[config.mk]
export PLATFORM = ihp-sg13g2
export DESIGN_NAME = pe_operand_feeder
export DESIGN_NICKNAME = d
export VERILOG_FILES = /design/src/rtl/mm_pkg.sv /design/src/rtl/operand_addr_gen.sv /design/src/rtl/pe_operand_feeder.sv
export SDC_FILE = /design/constraint.sdc
export NUM_CORES = 1
export LEC_CHECK = 0
export BUFFER_PORTS_ARGS = -buffer_cell sg13g2_buf_2
export CORE_ASPECT_RATIO = 1.75
export CORE_MARGIN = 22
export CORE_UTILIZATION = 35
export DETAILED_ROUTE_END_ITERATION = 10
export GPL_ROUTABILITY_DRIVEN = 0
export PLACE_DENSITY = 0.64
export SYNTH_ARGS = -nofsm -noshare
export SYNTH_HDL_FRONTEND = slang
export SYNTH_SLANG_ARGS = --single-unit
[constraint.sdc]
create_clock -name clk -period 1.6 [get_ports clk]
set_input_delay 0.16 -clock clk [delete_from_list [all_inputs] [get_ports clk]]
set_output_delay 0.16 -clock clk [all_outputs]
set_load 0.005 [all_outputs]
[src/rtl/mm_pkg.sv]
// Shared definitions for the dot-product stage: feeder FSM states, latencies and default widths.
package mm_pkg;

    localparam int unsigned DEFAULT_DATA_WIDTH = 32;
    localparam int unsigned DEFAULT_ADDR_WIDTH = 8;
    localparam int unsigned DEFAULT_K_WIDTH    = 8;

    localparam int unsigned MEM_RD_LATENCY = 1;
    localparam int unsigned PE_LATENCY     = 3;
    localparam int unsigned DRAIN_CYCLES   = MEM_RD_LATENCY + PE_LATENCY;

    typedef logic [2:0] state_t;

    localparam state_t StIdle  = 3'd0;
    localparam state_t StStart = 3'd1;
    localparam state_t StIssue = 3'd2;
    localparam state_t StDrain = 3'd3;
    localparam state_t StDone  = 3'd4;

endpackage

[src/rtl/operand_addr_gen.sv]
// Element index and strided B pointer for one dot-product command; all address arithmetic wraps.
module operand_addr_gen
    import mm_pkg::*;
#(
    parameter int unsigned ADDR_WIDTH = DEFAULT_ADDR_WIDTH,
    parameter int unsigned K_WIDTH    = DEFAULT_K_WIDTH
) (
    input  logic                  clk,
    input  logic                  clr,
    input  logic                  load,
    input  logic                  step,
    input  logic [ADDR_WIDTH-1:0] a_base,
    input  logic [ADDR_WIDTH-1:0] b_base,
    input  logic [ADDR_WIDTH-1:0] b_stride,
    input  logic [K_WIDTH-1:0]    k,
    output logic [ADDR_WIDTH-1:0] a_addr,
    output logic [ADDR_WIDTH-1:0] b_addr,
    output logic                  is_last
);

    logic [K_WIDTH-1:0]    i_q, i_d;
    logic [ADDR_WIDTH-1:0] b_ptr_q, b_ptr_d;

    always_comb begin
        i_d     = i_q;
        b_ptr_d = b_ptr_q;
        if (load) begin
            i_d     = '0;
            b_ptr_d = b_base;
        end else if (step) begin
            i_d     = i_q + K_WIDTH'(1);
            b_ptr_d = b_ptr_q + b_stride;
        end
    end

    always_ff @(posedge clk) begin
        if (clr) begin
            i_q     <= '0;
            b_ptr_q <= '0;
        end else begin
            i_q     <= i_d;
            b_ptr_q <= b_ptr_d;
        end
    end

    assign a_addr  = a_base + ADDR_WIDTH'(i_q);
    assign b_addr  = b_ptr_q;
    assign is_last = (i_q == k - K_WIDTH'(1));

endmodule

[src/rtl/pe_operand_feeder.sv]
// Sequences one dot-product command into the PE: clear, K operand pairs from the buffers, then a
// drain so the next clear can never land on an accumulation still in flight.
module pe_operand_feeder
    import mm_pkg::*;
#(
    parameter int unsigned DATA_WIDTH = DEFAULT_DATA_WIDTH,
    parameter int unsigned ADDR_WIDTH = DEFAULT_ADDR_WIDTH,
    parameter int unsigned K_WIDTH    = DEFAULT_K_WIDTH
) (
    input  logic                  clk,
    input  logic                  clr,
    input  logic                  cmd_valid,
    output logic                  cmd_ready,
    input  logic [ADDR_WIDTH-1:0] cmd_a_base,
    input  logic [ADDR_WIDTH-1:0] cmd_b_base,
    input  logic [ADDR_WIDTH-1:0] cmd_b_stride,
    input  logic [K_WIDTH-1:0]    cmd_k,
    input  logic                  hold,
    output logic                  a_rd_en,
    output logic                  b_rd_en,
    output logic [ADDR_WIDTH-1:0] a_rd_addr,
    output logic [ADDR_WIDTH-1:0] b_rd_addr,
    input  logic [DATA_WIDTH-1:0] a_rd_data,
    input  logic [DATA_WIDTH-1:0] b_rd_data,
    output logic                  pe_start,
    output logic                  pe_valid_in,
    output logic                  pe_last,
    output logic [DATA_WIDTH-1:0] pe_a,
    output logic [DATA_WIDTH-1:0] pe_b,
    output logic                  done
);

    localparam int unsigned       DrainW    = $clog2(DRAIN_CYCLES + 1);
    localparam logic [DrainW-1:0] DrainLast = DrainW'(DRAIN_CYCLES - 1);

    state_t                  state_q, state_d;
    logic [ADDR_WIDTH-1:0]   a_base_q, a_base_d;
    logic [ADDR_WIDTH-1:0]   b_stride_q, b_stride_d;
    logic [K_WIDTH-1:0]      k_q, k_d;
    logic [DrainW-1:0]       drain_cnt_q, drain_cnt_d;
    logic                    vld_q, vld_d;
    logic                    last_q, last_d;

    logic                    cmd_accept;
    logic                    issue;
    logic                    is_last;
    logic [ADDR_WIDTH-1:0]   a_addr, b_addr;

    // Every output is forced low while clr is high, whatever the current state.
    assign cmd_ready   = !clr && (state_q == StIdle);
    assign pe_start    = !clr && (state_q == StStart);
    assign done        = !clr && (state_q == StDone);
    assign issue       = !clr && (state_q == StIssue) && !hold;
    assign cmd_accept  = cmd_valid && cmd_ready;

    assign a_rd_en     = issue;
    assign b_rd_en     = issue;
    assign a_rd_addr   = issue ? a_addr : '0;
    assign b_rd_addr   = issue ? b_addr : '0;

    assign pe_valid_in = !clr && vld_q;
    assign pe_last     = !clr && last_q;
    assign pe_a        = pe_valid_in ? a_rd_data : '0;
    assign pe_b        = pe_valid_in ? b_rd_data : '0;

    operand_addr_gen #(
        .ADDR_WIDTH (ADDR_WIDTH),
        .K_WIDTH    (K_WIDTH)
    ) u_addr_gen (
        .clk      (clk),
        .clr      (clr),
        .load     (cmd_accept),
        .step     (issue),
        .a_base   (a_base_q),
        .b_base   (cmd_b_base),
        .b_stride (b_stride_q),
        .k        (k_q),
        .a_addr   (a_addr),
        .b_addr   (b_addr),
        .is_last  (is_last)
    );

    always_comb begin
        state_d     = state_q;
        a_base_d    = a_base_q;
        b_stride_d  = b_stride_q;
        k_d         = k_q;
        drain_cnt_d = drain_cnt_q;
        unique case (state_q)
            StIdle: begin
                if (cmd_accept) begin
                    a_base_d   = cmd_a_base;
                    b_stride_d = cmd_b_stride;
                    k_d        = cmd_k;
                    state_d    = (cmd_k != '0) ? StStart : StDone;
                end
            end
            StStart: state_d = StIssue;
            StIssue: begin
                if (issue && is_last) begin
                    state_d     = StDrain;
                    drain_cnt_d = '0;
                end
            end
            StDrain: begin
                if (drain_cnt_q == DrainLast) begin
                    state_d = StDone;
                end else begin
                    drain_cnt_d = drain_cnt_q + DrainW'(1);
                end
            end
            StDone:  state_d = StIdle;
            default: state_d = StIdle;
        endcase
    end

    // Return flags travel one cycle behind the strobe, matching the buffer read latency.
    assign vld_d  = issue;
    assign last_d = issue && is_last;

    always_ff @(posedge clk) begin
        if (clr) begin
            state_q     <= StIdle;
            a_base_q    <= '0;
            b_stride_q  <= '0;
            k_q         <= '0;
            drain_cnt_q <= '0;
            vld_q       <= 1'b0;
            last_q      <= 1'b0;
        end else begin
            state_q     <= state_d;
            a_base_q    <= a_base_d;
            b_stride_q  <= b_stride_d;
            k_q         <= k_d;
            drain_cnt_q <= drain_cnt_d;
            vld_q       <= vld_d;
            last_q      <= last_d;
        end
    end

endmodule

# [After elaboration in Yosys (flattened, before gate mapping)]
# Index checks and enable logic that the tools add are counted.
[op_classes] addsub=5 reduce_logical=19 n_eq_ne=10 n_mux=14
[ops] cell="32-bit 2-to-1 mux" count=2
[ops] cell="8-bit 2-to-1 mux" count=4
[ops] cell="3-bit 2-to-1 mux" count=6
[ops] cell="8-bit adder" count=2
[ops] cell="3-bit one-hot mux with 4 select lines" count=1
[ops] cell="3-bit by 2-bit == test with 1-bit output, second input constant" count=3
[ops] cell="1-bit logical AND" count=9
[ops] cell="8-bit by 1-bit adder with 8-bit output, second input constant" count=1
[ops] cell="8-bit == test" count=1
[ops] cell="2-bit != test, second input constant" count=4
[ops] cell="8-bit nonzero test" count=1
[ops] cell="8-bit by 1-bit subtractor with 8-bit output, second input constant" count=1
[ops] cell="3-bit one-hot mux with 2 select lines" count=1
[ops] cell="3-bit AND reduction" count=2
[ops] cell="2-bit nonzero test" count=2
[ops] cell="3-bit by 1-bit adder with 3-bit output, second input constant" count=1
[ops] cell="3-bit by 1-bit == test with 1-bit output, second input constant" count=1
[ops] cell="3-bit == test, second input constant" count=1
[ops] cell="3-bit logical NOT" count=1
[ops] cell="1-bit logical NOT" count=2
[ops] cell="2-bit AND reduction" count=1
[ops] cell="2-bit OR reduction" count=1
[word_totals] register_bits=48 word_cells=57

# [Depth between registers and ports, before layout]
# Gate-level depths: netlist of the first run.
[depth] word_depth=6 mapped_depth=10 mapped_depth_nobuf=8

# [Hierarchy]
# A second synthesis of the first run with hierarchy kept.
[unflattened] cells_unflattened=508 hier_area_um2=6909.0
[modules_own_cells] module="pe_operand_feeder" area_per_inst_um2=3686.9 n_inst=1 cells_each=252
[modules_own_cells] module="operand_addr_gen" area_per_inst_um2=3222.1 n_inst=1 cells_each=256

# [Worst setup path after synthesis of the first run]
# OpenSTA, ideal clock, no wires.
[synth_timing] path_type="reg-to-reg" start="register state_q[0]" end="register u_addr_gen.i_q[7]" required_time_ps=1473 setup_time_ps=127 t_arrival_ps=1128 path_stages_with_launch=11 setup_slack_ps=345 cell_sequence="dfrbpq_1 > buf_8 > nor2_2 > nand3_1 > buf_4 > inv_8 > nand4_1 > nor2_2 > nand4_1 > xor2_1 > nor3_2"
[synth_via] elab_chain_cells=4 elab_cells_between_ends=7
[synth_rtl] item="from (decl)" line="pe_operand_feeder.sv:36" rtl="state_t state_q, state_d;"
[synth_rtl] item="from (signal assigned)" line="pe_operand_feeder.sv:123" rtl="state_q <= StIdle;"
[synth_rtl] item="from (signal assigned)" line="pe_operand_feeder.sv:131" rtl="state_q <= state_d;"
[synth_rtl] item="3-bit logical NOT" line="pe_operand_feeder.sv:50" rtl="assign cmd_ready = !clr && (state_q == StIdle);"
[synth_rtl] item="1-bit logical AND" line="pe_operand_feeder.sv:50"
[synth_rtl] item="1-bit logical AND" line="pe_operand_feeder.sv:54" rtl="assign cmd_accept = cmd_valid && cmd_ready;"
[synth_rtl] item="2-bit OR reduction (no line)"
[synth_rtl] item="to (signal assigned)" line="operand_addr_gen.sv:41" rtl="i_q <= i_d;"
[synth_rtl] item="to (decl)" line="operand_addr_gen.sv:21" rtl="logic [K_WIDTH-1:0] i_q, i_d;"
# Parallel ways exist; a longest one is shown, timed or not.
# A chain may end at the register's enable or synchronous reset.

# [Worst setup path after layout of the first run]
[layout_timing] start="register u_addr_gen.i_q[1]" end="output port a_rd_addr[7]"
[layout_via] elab_chain_cells=2
[layout_rtl] item="8-bit adder" line="operand_addr_gen.sv:46" rtl="assign a_addr = a_base + ADDR_WIDTH'(i_q);"
[layout_rtl] item="8-bit 2-to-1 mux" line="pe_operand_feeder.sv:58" rtl="assign a_rd_addr = issue ? a_addr : '0;"
[layout_rtl] item="to (decl)" line="pe_operand_feeder.sv:21" rtl="output logic [ADDR_WIDTH-1:0] a_rd_addr,"
# No other way between the ends.

==> impl_results.md, run 1 <==
* Reg2reg start: state_q[0]
* Clk Latency, worst-skew pair at between 0.15 and 0.2 ns
* Final Hold Viols at 0
* Critical Path RT at 1.44 ns
* Worst setup SP type: flip-flop
* Vias/cell at ~5.4
* Max Root-Sink Buffers at 2
* Routed WL at 19,950 um
* Worst Hold Class: in -> reg
* Die H at about 220 um
* Pin count of the biggest net entering global routing at 9
* Mapped Area at around 0.0063 mm2
* Clk root buf: buf_8
* Critical path class: reg -> out
* GRT Overall Usage at just over 8%
* Hold Path End: b_stride_q[7]
* Tapcells at 0
* RSZ-0062 raised after global routing: yes
* Non-filler cells, final at about 720
* Slew headroom at between 80% and 90%
* Post-synth top area share at 37.09%
* Sink Count at 48
* CTS Buf Count at 9
* Antenna Nets Post-Route at 0
* Critical path, cell by cell: or2_1 > a221oi_1 > o21ai_1 > o21ai_1 > o21ai_1 > or3_1 > a21oi_2 > buf_2
* Max-fanout violation count at 0
* Max Fanout on Critical Path at 4
* Vias in the first global route at between 3,000 and 4,000
* Leakage at 601.5 nW
* Measured slew at the worst slew-check pin at around 0.27 ns
* Maximum VDD drop at 9073 uV
* FILL cells at 1,095
* Clock transition at path regs at ~0.03 ns
* CP endpoint kind: output pin
* PwrDens at roughly 320 mW/mm2
* Synthesis-stage register bit count at between 40 and 50
* Crit path DAT at approximately 1.4 ns
* Global-route wire length before repair at 28,400 um
* Post-synth top area cell: dfrbpq_1
* Routed vias at just under 4,000
* Placed cells at 711
* Setup TNS at 0 ns
* Synth unique cells at 33
* Area Overhead vs Synth at 35.89%
* Final min period at roughly 1.6 ns
* CP Buf/Inv Count at 1
* Drc violations at 0
* Flop2flop setup slack at around 0.23 ns
* Setup Slack @ Placement at ~0.21 ns
* Max Clk Rate at 639.7 MHz
* Cells on worst reg2reg path at 9
* # IOs at roughly 190
* Syn avg cell area at between 10 and 15 um2
* Crit Reg-Reg Endpoint: u_addr_gen.i_q[7]
* Final setup violation count at 0
* CP max-delay cell: dfrbpq_2
* CP peak stage delay at between 0.15 and 0.2 ns
* # Max-Cap Violations at 0
* HPWL Detailed at 17,460 um
* Antenna violations before repair at 0
* H-tree depth at 3
* Worst path most repeated cell: o21ai_1
* Share of cells above drive strength 1 at between 20 and 30%
* Yosys warning count at 1
* Port Buf Inserts at approximately 190
* Drt wl/cell at around 28 um
* Kind of cell adding the most delay to the critical path: compound AO/OA/AOI/OAI gates
* Final WS setup at around 0.037 ns
* Top FF cell, synth: dfrbpq_1
* Register area share after synthesis at between 30% and 40%
* Die X at 145.7 um
* Status: finished, final reports clean
* Std cell rows at between 40 and 50
* Cells taking the most area after synthesis: dfrbpq_1, and2_1, o21ai_1, xnor2_1, nand2_1
* Core area at ~0.018 mm2
* Clock Skew at between 0.005 and 0.006 ns
* GR Overflow Total at 0
* Initial Util at 36.00%
* Nets at 825
* Detailed Routing Iterations Pass 1 at 4
* Hold-fix buffers at CTS at 0
* Final Max Tran Viols at 0
* Mapped Cells at 470
* Worst Hold Depth at 3
* Min-delay src: cmd_b_stride[7]
* Die area at between 0.03 and 0.04 mm2
* Crit share post-route at 97.70%
* TritonCTS clock tree: done
* Starting DRT DRC Count at 177
* Antenna fix cells at 0
repair_timing:
item / CTS / global route
setup buffers: 0 / 3
setup endpoints to repair: 0 / 5
gates resized for setup: 0 / 5
cell usage in the layout (no fill, tap or decap):
cell and count:
o21ai_1 49, nand3_1 6, tiehi 48, dfrbpq_2 2, nor2_1 38, nor2_2 3
and2_1 76, and3_1 1, mux2_1 2, and4_1 1, nor3_1 19, nand2_1 39
xor2_1 5, a21oi_1 17, inv_8 1, nand3b_1 1, buf_1 39, a221oi_1 9
buf_2 192, inv_1 20, xnor2_1 28, dfrbpq_1 46, a22oi_1 8, or3_1 3
or4_1 2, nor3_2 2, nand2b_1 26, or2_1 5, nor4_1 7, a21o_1 4
buf_8 9, nand4_1 4, buf_4 1, a21oi_2 2, nor2b_1 8
how the worst max path moves through the flow:
stage                           start                 to  slack, ns  cells after the start
finish              u_addr_gen.i_q[1]       a_rd_addr[7]       0.04                      8
global route        u_addr_gen.i_q[1]       a_rd_addr[7]      -0.06                      8
floorplan                  state_q[0]  u_addr_gen.i_q[7]       0.35                     10
global placement          a_base_q[1]       a_rd_addr[7]       0.24                      8
CTS                       a_base_q[1]       a_rd_addr[7]      0.007                      8
detailed placement        a_base_q[1]       a_rd_addr[7]       0.21                      8
flip-flops by register name, summed over array words and instances (netlist names):
signal             cells
a_base_q               8
b_stride_q             8
k_q                    8
u_addr_gen.b_addr      8
u_addr_gen.i_q         8
drain_cnt_q            3
state_q                3
last_q                 1
vld_q                  1
power by group:
group	switching [W]	total (W)	internal, W
clock network	0.000288	0.000701	0.000413
logic	0.000166	0.000333	0.000167
registers	0.0000449	0.00175	0.00171
total	0.000499	0.00279	0.00229
final cells by class:
type | instances | area, um2 | share of cell area, %
tie cells | 48 | 348.4 | 4.044
flip-flops and latches | 48 | 2355 | 27.34
inverters | 21 | 127.0 | 1.474
clock buffers | 9 | 212.3 | 2.464
repair buffers | 232 | 2039 | 23.67
multi-input cells | 365 | 3533 | 41.01
cell families (layout without fill, tap and decap cells):
group | Yosys count | count (layout) | synth area share [%]
other cells | 1 | 48 | 0.1145
flops | 48 | 48 | 37.09
xor+xnor | 33 | 33 | 7.556
buf+inv | 56 | 262 | 7.241
mux | 2 | 2 | 0.5724
compound gates | 89 | 89 | 13.96
simple gates | 241 | 241 | 33.46
per-stage QoR:
stage	hold WS (ns)	util [%]	instance area, um2	total power, W
floorplan	0.2556	-	6681	0.001947
CTS	0.1293	48.70	8577	0.002803
detailed placement	0.3010	47.50	8364	0.002093
finish	0.1400	48.92	8615	0.002785
global placement	0.2891	47.50	8364	0.002085
global route	0.1264	48.92	8615	0.002896
worst min-delay path, stage by stage:
cell and delay (ns):
buf_2 0.06, nand2_1 0.03, o21ai_1 0.03
synthesized netlist by cell type (4+ instances only):
library cell	instances
a21o_1	4
a21oi_1	19
a221oi_1	9
a22oi_1	8
and2_1	76
buf_1	22
buf_2	8
dfrbpq_1	48
inv_1	20
nand2_1	39
nand2b_1	26
nand3_1	6
nand4_1	4
nor2_1	38
nor2b_1	8
nor3_1	19
nor4_1	7
o21ai_1	49
or2_1	5
xnor2_1	28
xor2_1	5
routing by layer:
metal | GRT usage (%) | wire, um | up-vias
Metal4 | 0.4516 | 895 | 4
Metal5 | 0 | 13 | -
Metal3 | 11.63 | 8231 | 139
Metal1 | - | - | 2052
Metal2 | 22.42 | 10810 | 1679
No activity file was read; power rests on OpenSTA's default activity.
==> run 2: changes to the inputs <==
--- a/config.mk
+++ b/config.mk
@@ -11,7 +11,8 @@
 export CORE_UTILIZATION = 35
 export DETAILED_ROUTE_END_ITERATION = 10
 export GPL_ROUTABILITY_DRIVEN = 0
-export PLACE_DENSITY = 0.64
+export PLACE_DENSITY = 0.62
 export SYNTH_ARGS = -nofsm -noshare
 export SYNTH_HDL_FRONTEND = slang
+export SYNTH_HIERARCHICAL = 1
 export SYNTH_SLANG_ARGS = --single-unit
==> impl_results.md, run 2 <==
* Reg2reg start: k_q[1]
* Drc violations at 0
* Global-route wire length before repair at approximately 28,000 um
* TritonCTS clock tree: done
* Post-synth top area share at around a third
* Switch Pwr at 0.0006215 W
* Cells on worst reg2reg path at 9
* Sw Ratio at between 20% and 30%
* Area Overhead vs Synth at 32.62%
* Clock transition at path regs at roughly 0.03 ns
* End of the critical path: a_rd_addr[6]
* Final Max Tran Viols at 0
* # Max-Cap Violations at 0
* Register area share after synthesis at around a third
* Hold-fix buffers at CTS at 0
* Final min period at about 1.5 ns
* Critical Path RT at approximately 1.4 ns
* Clk root buf: buf_8
* Clock Skew at 0.003844 ns
* Mapped Cells at approximately 510
* Routed wl Metal3 at a little under 9000 um
* Top cells by count, synth: and2_1, nand2_1, dfrbpq_1
* Tapcells at 0
* Worst setup SP type: flip-flop
* Final setup violation count at 0
* Starting DRT DRC Count at about 260
* Worst Hold Depth at 3
* Status: finished, final reports clean
* Nets at just under 900
* GR Overflow Total at 0
* Syn avg cell area at ~14 um2
* CP max-delay cell: dfrbpq_1
* CP peak stage delay at 0.22 ns
* Synthesis-stage register bit count at 48
* DRT Metal2 WL at 10,350 um
* Count leader, synth: and2_1
* Commonest non-fill, non-tap cells in the layout: buf_2, and2_1, nand2_1, buf_1, tiehi
* Non-filler cells, final at between 700 and 800
* Vias/cell at about 5.3
* Placed cells at 758
* Setup Slack @ Placement at -0.006636 ns
* Crit share post-route at between 90 and 100%
* Std cell rows at 48
* Cell area after layout at just over 0.009 mm2
* Final Hold Viols at 0
* Critical path class: reg -> out
* Maximum VDD drop at 7175 uV
* Slew headroom at about 84%
* Leakage at roughly 660 nW
* Flop2flop setup slack at 0.14 ns
* Most common cell after layout, fill and taps aside: buf_2
* Worst path most repeated cell: nor3_2
* Synth unique cells at 34
* Routed vias at roughly 4,100
* Max-fanout violation count at 0
* Area after DPL at between 0.008 and 0.009 mm2
* Critical path, cell by cell: a22oi_1 > buf_1 > nor3_2 > nor3_2 > o21ai_1 > nor2b_1 > xnor2_1 > and2_1 > buf_2
* CP endpoint kind: output pin
* Vias in the first global route at around 4,000
* Min-delay src: cmd_a_base[5]
* GRT Overall Usage at 7.475%
* Max Clk Rate at 663.6 MHz
* Clk Latency, worst-skew pair at around 0.18 ns
* Sink Count at 48
* Core area at 0.01925 mm2
* Antenna fix cells at 0
* Seq pwr share at 59.9%
* Detailed Routing Iterations Pass 1 at 4
* Logic pwr share at 16.4%
* Worst Hold Class: in -> reg
* Measured slew at the worst slew-check pin at a little over 0.4 ns
* Max Fanout on Critical Path at 6
* Antenna violations before repair at 0
* Post-synth top area cell: dfrbpq_1
* H-tree depth at 3
* PwrDens at around 330 mW/mm2
* Crit path DAT at ~1.4 ns
* Antenna Nets Post-Route at 0
* Worst hold slack at 0.1464 ns
* Final WS setup at approximately 0.093 ns
* Internal power at 0.002374 W
* Yosys warning count at 4
* Pin count of the biggest net entering global routing at 9
* RSZ-0062 raised after global routing: yes
* Worst Setup SP: u_addr_gen/i_q[1]
* Routed WL at just under 20,000 um
* # IOs at roughly 190
* Max Root-Sink Buffers at 2
* Top FF cell, synth: dfrbpq_1
* Core Util, Final at a little under half
* Initial Util at 35.90%
* CTS Buf Count at 9
* Share of cells above drive strength 1 at roughly 28%
* HPWL Detailed at approximately 17,000 um
* Die area at roughly 0.035 mm2
* Cells taking the most area after synthesis: dfrbpq_1, and2_1, nand2_1, o21ai_1, nor2_1
* Die X at roughly 150 um
* Mapped Area at approximately 0.0069 mm2
* Drt wl/cell at around 25 um
* Crit Reg-Reg Endpoint: state_q[0]
* Port Buf Inserts at 186
* Die H at 229.9 um
* WL Metal4 at approximately 370 um
* Clock power share at 23.7%
-- run 2: power by group through the flow --
stage                     sequential (W)  clock, W  combinational (W)
final                            0.00179  0.000711           0.000491
after CTS                        0.00179  0.000735           0.000477
after global placement           0.00180         0           0.000464
after global routing             0.00180  0.000776           0.000547
after detailed placement         0.00181         0           0.000477
after floorplan                  0.00179         0           0.000350
-- run 2: layer usage --
layer   vias up  GRT usage, %  part of all wire, %
Metal1     2215             -                    -
Metal2     1819         19.90                   53
Metal3       88         11.03                   45
Metal4        0             0                  1.9
Metal5        -             0                    0
-- run 2: worst min path at each step --
stage	to	slack, ns
floorplan	u_addr_gen/b_addr[2]	0.21
global placement	drain_cnt_q[2]	0.29
detailed placement	drain_cnt_q[2]	0.29
CTS	a_base_q[5]	0.13
global route	a_base_q[2]	0.14
finish	a_base_q[5]	0.15
-- run 2: critical path, delay by kind of cell (launching register included) --
kind            cells  cell delay [ns]
buf+inv             2             0.17
simple gates        4             0.46
xor+xnor            1             0.11
compound gates      2             0.22
flops               1             0.22
-- run 2: area by class of cell --
type | instances | area, um2
fill | 1239 | 10080
multi-input combinational | 405 | 3964
sequential | 48 | 2355
timing repair buffer | 248 | 2195
tie | 48 | 348.4
clock buffer | 9 | 212.3
inverter | 16 | 87.09
-- run 2: what timing repair did --
action	4_1_cts	5_1_grt
hold endpoints to repair	0	0
gates resized for setup	0	12
setup buffers	3	4
pin swaps	2	7
setup endpoints to repair	5	9
-- run 2: logic make-up (layout without fill, tap and decap cells) --
family	count (synthesis)	after routing	share of synthesized area [%]
AO/OA/AOI/OAI	81	81	11.58
buffers and inverters	53	273	9.008
multiplexers	5	5	1.313
flip-flops	48	48	34.03
other	2	48	0.2101
AND/OR/NAND/NOR	285	285	36.71
XOR/XNOR	34	34	7.143
-- run 2: per-stage QoR --
step	total power (W)	setup TNS [ns]
finish	0.002996	0
detailed placement	0.002285	-0.006636
CTS	0.003006	0
floorplan	0.002136	0
global route	0.003125	-0.04343
global placement	0.002268	0
==> run 3: changes to the inputs <==
--- a/config.mk
+++ b/config.mk
@@ -5,13 +5,14 @@
 export SDC_FILE = /design/constraint.sdc
 export NUM_CORES = 1
 export LEC_CHECK = 0
+export ABC_AREA = 1
 export BUFFER_PORTS_ARGS = -buffer_cell sg13g2_buf_2
 export CORE_ASPECT_RATIO = 1.75
 export CORE_MARGIN = 22
 export CORE_UTILIZATION = 35
 export DETAILED_ROUTE_END_ITERATION = 10
 export GPL_ROUTABILITY_DRIVEN = 0
-export PLACE_DENSITY = 0.62
+export PLACE_DENSITY = 0.65
 export SYNTH_ARGS = -nofsm -noshare
 export SYNTH_HDL_FRONTEND = slang
 export SYNTH_HIERARCHICAL = 1
==> impl_results.md, run 3 <==
* Mapped Cells at 438
* Measured slew at the worst slew-check pin at roughly 0.35 ns
* PwrDens at between 400 and 500 mW/mm2
* Status: complete, but fails checks
* Reg2reg start: k_q[1]
* Crit share post-route at 103.4%
* Critical path class: reg -> out
* GRT Overall Usage at 7.634%
* Worst hold slack at about 0.15 ns
* GRT Metal2 Usage at 19.63%
* Clk Latency, worst-skew pair at 0.18 ns
* Total Power at 0.003645 W
* Worst Hold Class: in -> reg
* Worst Setup SP: a_base_q[1]
* Max Clk Rate at just over 600 MHz
* Mapped Area at around 0.0058 mm2
* Register area share after synthesis at 40.48%
* Count leader, synth: nor2b_1
* Drt wl/cell at about 25 um
* Detailed Routing Iterations Pass 1 at 4
* Final setup violation count at 1
* Core area at roughly 0.016 mm2
* Slew headroom at about 86%
* Die H at 214.4 um
* Antenna Nets Post-Route at 0
* Antenna fix cells at 0
* Routed vias at approximately 3,600
* Commonest non-fill, non-tap cells in the layout: buf_2, nor2b_1, inv_1, tiehi, dfrbpq_1
* Top cells by count, synth: nor2b_1, inv_1, dfrbpq_1
* Cell area after layout at approximately 0.0083 mm2
* Top FF cell, synth: dfrbpq_1
* Port Buf Inserts at 186
* # Max-Cap Violations at 0
* Synthesis-stage register bit count at 48
* Std cell rows at 44
* Worst setup SP type: flip-flop
* Starting DRT DRC Count at 200
* Final Max Tran Viols at 0
* Core Util, Final at 51.25%
* Pin count of the biggest net entering global routing at 9
* Area after DPL at between 0.007 and 0.008 mm2
* Max Fanout on Critical Path at 2
* WL Metal4 at 509 um
* Tapcells at 0
* Cells taking the most area after synthesis: dfrbpq_1, nor2b_1, o21ai_1, nand3_1, nand2_1
* Most common cell after layout, fill and taps aside: buf_2
* Clock transition at path regs at approximately 0.030 ns
* Yosys warning count at 4
* Routed WL at between 15,000 and 20,000 um
* Failing checks: setup timing
* Nets at 807
* Critical Path RT at roughly 1.4 ns
* Share of cells above drive strength 1 at between 30% and 40%
* # IOs at 187
* CP endpoint kind: output pin
* Synth unique cells at 27
* Max Root-Sink Buffers at 2
* GR Overflow Total at 0
* Area Overhead vs Synth at 42.25%
* Busiest layer in global routing: Metal2
* CTS Buf Count at 9
* Routed wl Metal3 at between 8000 and 9000 um
* Final min period at between 1.5 and 2 ns
* Die area at slightly above 0.03 mm2
* Maximum VDD drop at approximately 9200 uV
* Drc violations at 0
* Vias in the first global route at between 3,000 and 4,000
* Die X at 141.4 um
* Max-fanout violation count at 0
* Initial Util at a little over a third
* Cells on worst reg2reg path at 13
* Metal3 Resource Use GR at roughly an eighth
* Post-synth top area share at around 40%
* Clk root buf: buf_8
* Final WS setup at -0.05468 ns
* Vias/cell at about 5
* HPWL Detailed at ~15,000 um
* H-tree depth at 3
* Min-delay src: cmd_a_base[2]
* DRT Metal2 WL at between 8000 and 9000 um
* Post-synth top area cell: dfrbpq_1
* Global-route wire length before repair at roughly 25,000 um
* Clock Skew at between 0.003 and 0.004 ns
* Antenna violations before repair at 0
* RSZ-0062 raised after global routing: yes
* Syn avg cell area at between 10 and 15 um2
* Crit path DAT at about 1.5 ns
* Final Hold Viols at 0
* GR Util Metal4 at less than 1%
* Sink Count at 48
* Worst Hold Depth at 3
* TritonCTS clock tree: done
* Leakage at around 530 nW
run 3: cell families after synthesis:
kind of cell,count (synthesis),synth area share (%)
AND/OR/NAND/NOR,228,34.26
buffers and inverters,69,7.652
AO/OA/AOI/OAI,61,9.864
flip-flops,48,40.48
XOR/XNOR,30,7.496
other,2,0.2499
run 3: where the power goes:
part | internal [W] | total [W] | switching (W)
combinational | 0.000449 | 0.000943 | 0.000494
clock | 0.000413 | 0.000721 | 0.000307
sequential | 0.00188 | 0.00198 | 0.000105
total | 0.00274 | 0.00364 | 0.000906
run 3: path summary, 6_finish.rpt:
path	to	slack, ns
setup / recovery	a_rd_addr[7]	-0.05
hold / removal	a_base_q[2]	0.15
hold reg to reg	drain_cnt_q[2]	0.28
setup reg to reg	drain_cnt_q[2]	0.16
run 3: cell type report:
type / count / area [um2]
Clock buffer: 9 / 212.3
Sequential cell: 48 / 2355
Fill cell: 987 / 7862
Timing Repair Buffer: 231 / 2023
Inverter: 50 / 275.8
Tie cell: 48 / 348.4
Multi-Input combinational cell: 319 / 3050
run 3: worst max-delay path: stages (launching register included):
cell and delay, ns:
dfrbpq_2 0.19, xor2_1 0.12, inv_1 0.05, o21ai_1 0.10, nand2_1 0.07, o21ai_1 0.07, a21oi_2 0.12, nand2_2 0.05
nand3_1 0.12, nand2_2 0.07, nand2_2 0.05, nand2_2 0.03, xnor2_1 0.08, nor2b_1 0.11, buf_2 0.09
run 3: timing repair:
item / in CTS / in global routing
pin swaps: 3 / 7
setup buffers: 3 / 5
endpoints found under the setup margin: 4 / 10
resized for setup: 3 / 11
hold buffers: 0 / 0
run 3: routing by layer:
layer   share of wire [%]  vias up
Metal5              0.017        -
Metal4                2.9        2
Metal3                 47      104
Metal2                 50     1555
Metal1                  -     1914
run 3: metrics by stage:
step	setup slack [ns]	setup TNS, ns	std cells
global placement	0.05387	0	688
detailed placement	-0.01956	-0.03706	688
finish	-0.05468	-0.05468	705
global route	-0.1926	-0.3492	705
floorplan	0.01112	0	484
CTS	-0.06075	-0.06075	700
